`src/rtl/flow_seq_pkg.sv`:
```
// flow_seq_pkg: shared definitions for the serial add/flow sequencer.
//   - state_t       : sequencer FSM states (IDLE, SHIFT, DONE)
//   - DEFAULT_WIDTH : default operand/result width
//   - maj3()        : three-input majority, used as the serial carry function
package flow_seq_pkg;

  localparam int DEFAULT_WIDTH = 8;

  typedef enum logic [1:0] {
    IDLE  = 2'd0,
    SHIFT = 2'd1,
    DONE  = 2'd2
  } state_t;

  function automatic logic maj3(input logic a, input logic b, input logic c);
    return (a & b) | (a & c) | (b & c);
  endfunction

endpackage

```
`src/rtl/flow_cmp_core.sv`:
```
// flow_cmp_core: combinational one-bit serial core (full adder).
// Ports:
//   bit_a, bit_b : current serial operand bits
//   carry_in     : carry from the previous bit position
//   sum          : bit_a ^ bit_b ^ carry_in
//   carry_out    : majority(bit_a, bit_b, carry_in)
module flow_cmp_core
  import flow_seq_pkg::*;
(
  input  logic bit_a,
  input  logic bit_b,
  input  logic carry_in,
  output logic sum,
  output logic carry_out
);

  assign sum       = bit_a ^ bit_b ^ carry_in;
  assign carry_out = maj3(bit_a, bit_b, carry_in);

endmodule

```
`src/rtl/flow_seq_ctrl.sv`:
```
// flow_seq_ctrl: accepts an operand pair, adds it LSB-first over WIDTH
// cycles through flow_cmp_core, then holds the result until consumed.
// Ports:
//   clock, reset_n        : single clock, synchronous active-low reset
//   in_valid / in_ready   : operand-pair handshake (ready only in IDLE)
//   op_a, op_b            : operands, sampled at the acceptance edge only
//   out_valid / out_ready : result handshake (valid only in DONE)
//   result, overflw       : sum word and carry out of the MSB
//   line1, line2          : serial bits currently fed to the core (0 outside SHIFT)
//   busy                  : high in SHIFT or DONE
// Optional build macro FLOW_SEQ_SAT_EN: saturate result to all-ones on overflow.
// All outputs come straight from flops.
module flow_seq_ctrl
  import flow_seq_pkg::*;
#(
  parameter int WIDTH = DEFAULT_WIDTH
) (
  input  logic             clock,
  input  logic             reset_n,
  input  logic             in_valid,
  output logic             in_ready,
  input  logic [WIDTH-1:0] op_a,
  input  logic [WIDTH-1:0] op_b,
  output logic             out_valid,
  input  logic             out_ready,
  output logic [WIDTH-1:0] result,
  output logic             overflw,
  output logic             line1,
  output logic             line2,
  output logic             busy
);

  localparam int               CNT_W    = $clog2(WIDTH + 1);
  localparam logic [CNT_W-1:0] LAST_BIT = CNT_W'(WIDTH - 1);
  localparam logic [CNT_W-1:0] CNT_ONE  = CNT_W'(1);

  state_t           state_q, state_d;
  logic [WIDTH-1:0] a_sh_q, a_sh_d;
  logic [WIDTH-1:0] b_sh_q, b_sh_d;
  logic [WIDTH-1:0] res_q, res_d;
  logic [CNT_W-1:0] cnt_q, cnt_d;
  logic             carry_q, carry_d;
  logic             ovf_q, ovf_d;
  logic             line1_q, line1_d;
  logic             line2_q, line2_d;
  logic             in_ready_q, in_ready_d;
  logic             out_valid_q, out_valid_d;
  logic             busy_q, busy_d;
  logic             sum_s, carry_nxt_s;

  // The core sees the shift-register LSBs; line1/line2 flops mirror them in SHIFT.
  flow_cmp_core u_core (
    .bit_a     (a_sh_q[0]),
    .bit_b     (b_sh_q[0]),
    .carry_in  (carry_q),
    .sum       (sum_s),
    .carry_out (carry_nxt_s)
  );

  // Next-state, datapath and registered-output computation.
  always_comb begin
    state_d = state_q;
    a_sh_d  = a_sh_q;
    b_sh_d  = b_sh_q;
    res_d   = res_q;
    cnt_d   = cnt_q;
    carry_d = carry_q;
    ovf_d   = ovf_q;

    case (state_q)
      IDLE: begin
        if (in_valid && in_ready_q) begin
          a_sh_d  = op_a;
          b_sh_d  = op_b;
          res_d   = {WIDTH{1'b0}};
          cnt_d   = {CNT_W{1'b0}};
          carry_d = 1'b0;
          ovf_d   = 1'b0;
          state_d = SHIFT;
        end else begin
          state_d = IDLE;
        end
      end
      SHIFT: begin
        // Sum bits enter at the MSB so bit k ends at result[k] after WIDTH shifts.
        res_d   = {sum_s, res_q[WIDTH-1:1]};
        a_sh_d  = {1'b0, a_sh_q[WIDTH-1:1]};
        b_sh_d  = {1'b0, b_sh_q[WIDTH-1:1]};
        carry_d = carry_nxt_s;
        cnt_d   = cnt_q + CNT_ONE;
        if (cnt_q == LAST_BIT) begin
          state_d = DONE;
          ovf_d   = carry_nxt_s;
`ifdef FLOW_SEQ_SAT_EN
          if (carry_nxt_s) begin
            res_d = {WIDTH{1'b1}};
          end else begin
            res_d = {sum_s, res_q[WIDTH-1:1]};
          end
`endif
        end else begin
          state_d = SHIFT;
        end
      end
      DONE: begin
        if (out_valid_q && out_ready) begin
          state_d = IDLE;
        end else begin
          state_d = DONE;
        end
      end
      default: begin
        state_d = IDLE;
      end
    endcase

    in_ready_d  = (state_d == IDLE);
    busy_d      = (state_d == SHIFT) || (state_d == DONE);
    line1_d     = (state_d == SHIFT) ? a_sh_d[0] : 1'b0;
    line2_d     = (state_d == SHIFT) ? b_sh_d[0] : 1'b0;
    // Valid rises one cycle after DONE is entered and drops on the handshake edge.
    out_valid_d = (state_q == DONE) && !(out_valid_q && out_ready);
  end

  // State and output registers with synchronous active-low reset.
  always_ff @(posedge clock) begin
    if (!reset_n) begin
      state_q     <= IDLE;
      a_sh_q      <= {WIDTH{1'b0}};
      b_sh_q      <= {WIDTH{1'b0}};
      res_q       <= {WIDTH{1'b0}};
      cnt_q       <= {CNT_W{1'b0}};
      carry_q     <= 1'b0;
      ovf_q       <= 1'b0;
      line1_q     <= 1'b0;
      line2_q     <= 1'b0;
      in_ready_q  <= 1'b1;
      out_valid_q <= 1'b0;
      busy_q      <= 1'b0;
    end else begin
      state_q     <= state_d;
      a_sh_q      <= a_sh_d;
      b_sh_q      <= b_sh_d;
      res_q       <= res_d;
      cnt_q       <= cnt_d;
      carry_q     <= carry_d;
      ovf_q       <= ovf_d;
      line1_q     <= line1_d;
      line2_q     <= line2_d;
      in_ready_q  <= in_ready_d;
      out_valid_q <= out_valid_d;
      busy_q      <= busy_d;
    end
  end

  assign in_ready  = in_ready_q;
  assign out_valid = out_valid_q;
  assign result    = res_q;
  assign overflw   = ovf_q;
  assign line1     = line1_q;
  assign line2     = line2_q;
  assign busy      = busy_q;

endmodule
```
`config.mk`:
```
export PLATFORM = ihp-sg13g2
export DESIGN_NAME = flow_seq_ctrl
export DESIGN_NICKNAME = d
export VERILOG_FILES = /design/src/rtl/flow_seq_pkg.sv /design/src/rtl/flow_cmp_core.sv /design/src/rtl/flow_seq_ctrl.sv
export SDC_FILE = /design/constraint.sdc
export NUM_CORES = 1
export LEC_CHECK = 0
export ABC_AREA = 0
export BUFFER_PORTS_ARGS = -buffer_cell sg13g2_buf_2
export CORE_MARGIN = 18
export CORE_UTILIZATION = 55
export CTS_BUF_LIST = sg13g2_buf_8
export CTS_CLUSTER_SIZE = 7
export DETAILED_ROUTE_END_ITERATION = 10
export PLACE_DENSITY_LB_ADDON = 0.05
export SLEW_MARGIN = 20
export SYNTH_ARGS = -nofsm -noshare
export SYNTH_HDL_FRONTEND = slang
export SYNTH_HIERARCHICAL = 1
export SYNTH_SLANG_ARGS = --single-unit
```
`constraint.sdc`:
```
create_clock -name clock -period 1.2 [get_ports clock]
set_clock_uncertainty 0.15 [all_clocks]
set_input_delay 0.12 -clock clock [delete_from_list [all_inputs] [get_ports clock]]
set_output_delay 0.12 -clock clock [all_outputs]
set_load 0.02 [all_outputs]
```
; ---- Word-level counts from Yosys, hierarchy flattened
; Cells that the tools add are included.
[totals]
out_inout_bits = 14
inputBits = 20
regBits = 37
[classes]
n_reduce_logical = 11
n_mux = 16
add_sub_neg = 1
bitwise = 7
n_eq_ne = 7
[op_table]
columns = cell, n
row1 = $pmux 8 s2, 3
row2 = $mux 8, 3
row3 = $pmux 4 s2, 1
row4 = $pmux 2 s3, 1
row5 = $add 4x1->4 const B, 1
row6 = $eq 2x1->1 const B, 2
row7 = $eq 2x2->1 const B, 2
row8 = $eq 4x3->1 const B, 1
row9 = $logic_not 2->1, 2
row10 = $mux 2, 2
row11 = $mux 4, 1
row12 = $ne 2x2->1 const B, 2
row13 = $pmux 1 s2, 2
row14 = $reduce_and 2->1, 2
row15 = $and 1x1->1, 3
row16 = $logic_and 1x1->1, 3
row17 = $mux 1, 3
row18 = $reduce_and 3->1, 1
row19 = $or 1x1->1, 2
row20 = $reduce_bool 2->1, 1
row21 = $xor 1x1->1, 2
row22 = $logic_not 1->1, 1
row23 = $logic_or 1x1->1, 1

; ---- Logic depth before layout (Yosys ltp)
; Gate-level depths: netlist of the first run.
[depth]
ltp_word = 5
depth_mapped = 7

; ---- Cells and area by module
; The synthesis of the first run kept the hierarchy.
[by_module_without_submodules]
columns = mod, seq_area_each_um2, cells_each, n_inst, area_per_inst_um2
row1 = flow_seq_ctrl, 1812.6, 160, 1, 2972.8
row2 = flow_cmp_core, 0.0, 5, 1, 52.6

; ---- Least setup slack after synthesis of the first run
; OpenSTA, ideal clock, no wires.
[synth_path]
kind = register -> register
start = register in_ready_q (netlist: in_ready)
end = register carry_q
slack_ns = 0.164
n_path_buf = 2
arrival_ns = 0.762
stages_incl_launch_ff = 7
cell_sequence = dfrbpq_1 > a21oi_2 > or2_2 > buf_8 > buf_2 > a22oi_1 > nor2_1
[synth_via]
elab_chain_len = 3
[synth_lines]
columns = element, line_no
row1 = start: declaration, flow_seq_ctrl.sv:46  ; logic in_ready_q, in_ready_d;
row2 = start signal: assignment, flow_seq_ctrl.sv:150  ; in_ready_q <= in_ready_d;
row3 = $logic_and 1x1->1, flow_seq_ctrl.sv:72  ; if (in_valid && in_ready_q) begin
row4 = $ne 2x2->1 (no source line), --
row5 = $reduce_and 2->1 (no source line), --
row6 = end signal: assignment, flow_seq_ctrl.sv:146  ; carry_q <= carry_d;
row7 = end: declaration, flow_seq_ctrl.sv:42  ; logic carry_q, carry_d;
; No other way between the ends.
; A chain may end at the register's enable or synchronous reset.

; ---- Worst setup path after layout of the first run
[layout_path]
start = register state_q[0]
end = register b_sh_q[2]
[layout_via]
elab_chain_len = 3
[layout_lines]
columns = element, line_no
row1 = start: declaration, flow_seq_ctrl.sv:37  ; state_t state_q, state_d;
row2 = start signal: assignment, flow_seq_ctrl.sv:141  ; state_q <= state_d;
row3 = $eq 2x1->1 / $logic_not 2->1 (equally long branches), flow_seq_ctrl.sv:70  ; case (state_q)
row4 = $reduce_bool 2->1 (no source line) / $ne 2x2->1 (equally long branches), --
row5 = $reduce_and 2->1 (no source line), --
row6 = end signal: assignment, flow_seq_ctrl.sv:130  ; b_sh_q <= {WIDTH{1'b0}};
row7 = end signal: assignment, flow_seq_ctrl.sv:143  ; b_sh_q <= b_sh_d;
row8 = end: declaration, flow_seq_ctrl.sv:39  ; logic [WIDTH-1:0] b_sh_q, b_sh_d;
; Several ways; a longest one is shown, not always the timed one.

==> flow_summary.yaml, run 1 <==
finish:
  utilization_pct: 72.4
  area_growth_pct: 26.9
  num_antenna_cells: 0
  nets: 273
  final_area_um2: 3840
  drive_gt1_share_pct: 21.3
  mostFrequentLayoutCells: "37 x dfrbpq_1, 37 x tiehi, 36 x buf_2"
logic_synthesis:
  synthMuxAreaShare_pct: 0
  synth_cell_types: 26
  synth_area_um2: 3030
  synth-xor-area-share_pct: 1.44
  ys_warn_count: 4
  yosys.area_share.simple_pct: 12.6
  netlist_instances: 165
  synth_comb_area_leader: "compound AO/OA/AOI/OAI gates"
  synth_seq_cells: 37
  synth_seq_area_share_pct: 59.9
  synth_compound_area_share_pct: 17.0
  postSynthAreaPerCell_um2: 18.3
clock_network:
  cts.sinks: 37
  cts_setup_buffers: 0
  tritoncts: "built"
  cts_root_buffer: "buf_8"
  numCtsBuffers: 9
  clkLatencyLatePin_ns: 0.17
  clk_path_buf_depth: 2
  path_clk_slew_ns: 0.03
  htreeDepth: 3
routing:
  vias: 1372
  postRouteAntennaNets: 0
  wl_per_cell_um: 21.2
  vias_per_cell: 5.40
  drt_iter0_markers: 94
  finalWirelength_um: 5390
  drc: 0
  drt_first_pass_iters: 4
hold_path:
  hold_class: "input pin to register"
power:
  clkPwrFrac_pct: 31.4
  power_frac_seq_pct: 62.3
  leakage_nw: 112
  p_int_w: 0.00236
  power.share.combinational_pct: 6.3
  netSwitchingFraction_pct: 16.2
  vdd.ir_drop.worst_mv: 5.32
  finalPower_w: 0.00282
  power.density_nw_per_um2: 734
  power.switching_w: 0.000456
worst_setup_path:
  critPathCaptureType: "register"
  cp.required_ns: 1.08
  crit_path_start_kind: "register"
  critPathMaxFanout: 6
  crit_arrival_ns: 1.00
  critical_path_class: "register to register"
die:
  die_h_um: 110
  num_tap_cells: 0
  fp.dieW_um: 110
  fp-row-count: 19
  coreArea_um2: 5310
  start_util_pct: 57.0
  dieArea_um2: 12100
  pin_count: 34
sta:
  drv_fanout: 0
  hold_viol: 0
  finalMaxSlewViolations: 0
  fin_crit_ns: 1.12
  fin_setup_tns_ns: 0
  slew-limit-headroom_pct: 90.1
  rsz0062_at_grt: "false"
  period_share_pct: 93.7
  setup_violations: 0
  fmaxAchievable_mhz: 889
  worst_slew_pin_slew_ns: 0.248
job:
  cap_violations: 0
placement:
  place_hpwl_um: 4160
  port_buffers: 33
  place_congestion: 0.491
  placed_area_um2: 3540
global_route:
  antenna_found_initial: 0
  grt_pass1_vias: 1399
  grt.overflow.total: 0
  grt_pass1_wl_um: 8770
  grt_usage_pct: 6.54
  grt_max_degree: 9
outcome:
  status: "completed"
## stage by stage
step	std cells	setup WS (ns)	hold slack, ns
floorplan	201	0.164	0.0705
global placement	238	0.100	0.139
detailed placement	238	0.0396	0.145
CTS	254	0.0214	0.00462
global route	254	0.0107	0.0115
finish	254	0.0753	0.0122
## path summary, 6_finish.rpt
check / from / endpoint / slack, ns / cells past startpoint
worst max-delay path: state_q[0]$_SDFF_PN0_ / b_sh_q[2]$_SDFFE_PN0P_ / 0.08 / 5
worst min-delay path: op_b[5] / b_sh_q[5]$_SDFFE_PN0P_ / 0.01 / 3
worst max register to register: state_q[0]$_SDFF_PN0_ / b_sh_q[2]$_SDFFE_PN0P_ / 0.08 / 5
worst min register to register: a_sh_q[6]$_SDFFE_PN0P_ / a_sh_q[6]$_SDFFE_PN0P_ / 0.15 / 2
## synthesized netlist by cell type, drive strengths merged
| cell type | n | area share [%] |
|---|---|---|
| a21oi | 7 | 2.3 |
| a22oi | 26 | 9.3 |
| and2 | 2 | 0.60 |
| buf | 9 | 5.2 |
| dfrbpq | 37 | 60 |
| inv | 20 | 3.6 |
| nand2 | 10 | 2.6 |
| nand2b | 2 | 0.60 |
| nand3 | 3 | 0.90 |
| nand3b | 2 | 0.84 |
| nand4 | 2 | 0.72 |
| nor2 | 17 | 4.1 |
| nor2b | 2 | 0.72 |
| nor3 | 2 | 0.84 |
| o21ai | 18 | 5.4 |
| or2 | 2 | 0.66 |
| tiehi | 1 | 0.24 |
| xnor2 | 3 | 1.4 |
## what timing repair did
action / in CTS / in global routing
hold buffers: 4 / 0
setup endpoints to repair: 0 / 11
endpoints found under the hold margin: 4 / 0
resized for setup: 0 / 4
## critical path, cell delays in order, from the launching register on
cell,delay [ns]
dfrbpq_1,0.23
nor2b_2,0.14
and2_1,0.18
buf_1,0.15
a22oi_1,0.08
o21ai_1,0.05
## area by class of cell
cell class	count	area (um^2)
sequential	37	1810
fill	252	1470
multi-input combinational	98	943
timing repair buffer	50	479
tie	37	269
clock buffer	9	212
inverter	20	109
clock inverter	3	16.3
## metal layers
layer | part of all wire (%) | up-vias | wire length (um) | track usage [%]
Metal1 | - | 734 | - | -
Metal2 | 57 | 598 | 3050 | 18.1
Metal3 | 40 | 38 | 2150 | 9.28
Metal4 | 3.4 | 2 | 183 | 0
Metal5 | 0.093 | - | 5 | 0
## cell families after synthesis
| logic type | after synthesis |
|---|---|
| AOI/OAI and AO/OA | 51 |
| and+or+nand+nor | 44 |
| DFF | 37 |
| buffers and inverters | 29 |
| xor gates and xnor gates | 3 |
| other | 1 |
## sequential cells by signal, indices dropped and copies added, names as in the netlist
name,flops
a_sh_q,8
b_sh_q,8
busy,1
carry_q,1
cnt_q,4
in_ready,1
line1,1
line2,1
out_valid,1
overflw,1
result,8
state_q,2
## power by group through the flow
| stage | Combinational, W | Clock, W | Sequential (W) |
|---|---|---|---|
| 3_3_place_gp | 0.000159 | 0 | 0.00177 |
| 5_1_grt | 0.000197 | 0.000952 | 0.00176 |
| 6_report | 0.000177 | 0.000886 | 0.00176 |
| 3_5_place_dp | 0.000164 | 0 | 0.00177 |
| 4_1_cts | 0.000172 | 0.000896 | 0.00176 |
| 2_1_floorplan | 0.000121 | 0 | 0.00177 |
No activity file was read; power rests on OpenSTA's default activity.
==> inputs of run 2 (changes only) <==
--- a/config.mk
+++ b/config.mk
@@ -7,7 +7,6 @@
 export LEC_CHECK = 0
 export ABC_AREA = 0
 export BUFFER_PORTS_ARGS = -buffer_cell sg13g2_buf_2
-export CORE_MARGIN = 18
 export CORE_UTILIZATION = 55
 export CTS_BUF_LIST = sg13g2_buf_8
 export CTS_CLUSTER_SIZE = 7
==> flow_summary.yaml, run 2 (same netlist as run 1, synthesis figures left out) <==
outcome:
  status: "completed"
routing:
  drt_first_pass_iters: 4
  vias: 1334
  wl_per_cell_um: 20.7
  drt_iter0_markers: 76
  drt-metal2-wl_um: 2970
  wl_metal4_um: 215
  postRouteAntennaNets: 0
  vias_per_cell: 5.25
  finalWirelength_um: 5270
  wl_metal3_um: 2080
  drc: 0
die:
  coreArea_um2: 5310
  die_h_um: 109
  fp-row-count: 19
  num_tap_cells: 0
  pin_count: 34
  start_util_pct: 57.0
  fp.dieW_um: 109
  dieArea_um2: 11900
global_route:
  gr-usage-metal3_pct: 9.51
  grt_max_degree: 9
  grt_usage_pct: 6.55
  antenna_found_initial: 0
  grt_pass1_vias: 1426
  grt_pass1_wl_um: 8560
  grt.busiest_layer: "Metal2"
  grt.overflow.total: 0
  metal4_usage_pct: 0.202
  grt_use_metal2_pct: 17.6
sta:
  drv_fanout: 0
  setup_ws_ns: 0.0702
  worst_slew_pin_slew_ns: 0.223
  period_share_pct: 94.2
  rsz0062_at_grt: "false"
  finalMaxSlewViolations: 0
  fmaxAchievable_mhz: 885
  setup_violations: 0
  fin_crit_ns: 1.13
  fin_setup_tns_ns: 0
  slew-limit-headroom_pct: 91.1
  hold_viol: 0
clock_network:
  clk_path_buf_depth: 2
  htreeDepth: 3
  cts_setup_buffers: 0
  cts.sinks: 37
  cts_root_buffer: "buf_8"
  tritoncts: "built"
  clkLatencyLatePin_ns: 0.17
  numCtsBuffers: 9
  path_clk_slew_ns: 0.03
finish:
  seq_area_um2: 1810
  area_growth_pct: 26.8
  drive_gt1_share_pct: 21.7
  mostFrequentLayoutCells: "37 x tiehi, 37 x buf_2, 36 x dfrbpq_1"
  multi_input_area_um2: 943
  n_fill_cell: 262
  nets: 273
  num_antenna_cells: 0
worst_setup_path:
  critical_path_class: "register to register"
  critPathCaptureType: "register"
  critPathMaxFanout: 8
  crit_arrival_ns: 1.01
  crit_path_start_kind: "register"
  cp.required_ns: 1.08
power:
  power.density_nw_per_um2: 733
  leakage_nw: 112
  vdd.ir_drop.worst_mv: 12.0
placement:
  place_hpwl_um: 4050
  port_buffers: 33
  place_congestion: 0.491
  post-place-ws_ns: 0.0906
job:
  cap_violations: 0
hold_path:
  hold_class: "input pin to register"
[run 2: changes by cell type in the layout (fill, tap and decap cells not counted)]
cell	previous run	this run
dfrbpq_2	0	1
buf_4	2	1
buf_2	36	37
dfrbpq_1	37	36
[run 2: area by class of cell]
class | count | area share (%)
Clock buffer | 9 | 5.53
Tie cell | 37 | 7.00
Timing Repair Buffer | 50 | 12.3
Inverter | 20 | 2.84
Multi-Input combinational cell | 98 | 24.6
Clock inverter | 3 | 0.426
Sequential cell | 37 | 47.3
[run 2: worst max-delay path: stages, from the launching register on]
cell and delay [ns]:
dfrbpq_1 0.20, nand2_1 0.12, nor3_2 0.17, buf_1 0.19, a22oi_1 0.11, o21ai_1 0.06
[run 2: metrics by stage]
step / utilization [%] / hold WS (ns) / std cells / area [um^2] / total power [W]
6_report: 72.3 / 0.0144 / 254 / 3840 / 0.00281
5_1_grt: 72.3 / 0.0104 / 254 / 3840 / 0.00291
4_1_cts: 72.1 / 0.00576 / 254 / 3830 / 0.00283
3_5_place_dp: 66.6 / 0.143 / 238 / 3540 / 0.00193
3_3_place_gp: 66.6 / 0.141 / 238 / 3540 / 0.00193
2_1_floorplan: - / 0.0705 / 201 / 3290 / 0.00189
[run 2: timing repair]
action	4_1_cts	5_1_grt
setup endpoints to repair	0	2
hold buffers	4	0
hold endpoints to repair	4	0
resized for setup	0	3
[run 2: layer usage]
| metal | share of wire, % | up-vias |
|---|---|---|
| Metal2 | 56 | 577 |
| Metal1 | - | 733 |
| Metal4 | 4.1 | 0 |
| Metal5 | 0 | - |
| Metal3 | 40 | 24 |
[run 2: final timing paths]
check	from	end	slack (ns)	cells past startpoint
setup / recovery	in_ready$_SDFF_PN1_	a_sh_q[2]$_SDFFE_PN0P_	0.07	5
hold reg to reg	b_sh_q[6]$_SDFFE_PN0P_	b_sh_q[6]$_SDFFE_PN0P_	0.15	2
hold / removal	op_a[1]	a_sh_q[1]$_SDFFE_PN0P_	0.01	3
setup reg to reg	in_ready$_SDFF_PN1_	a_sh_q[2]$_SDFFE_PN0P_	0.07	5
[run 2: where the power goes]
| part | total (W) | switching, W | internal (W) |
|---|---|---|---|
| Clock | 0.000882 | 0.000325 | 0.000557 |
| Sequential | 0.00176 | 0.0000235 | 0.00173 |
| Combinational | 0.000173 | 0.000102 | 0.0000711 |
| Total | 0.00281 | 0.000450 | 0.00236 |
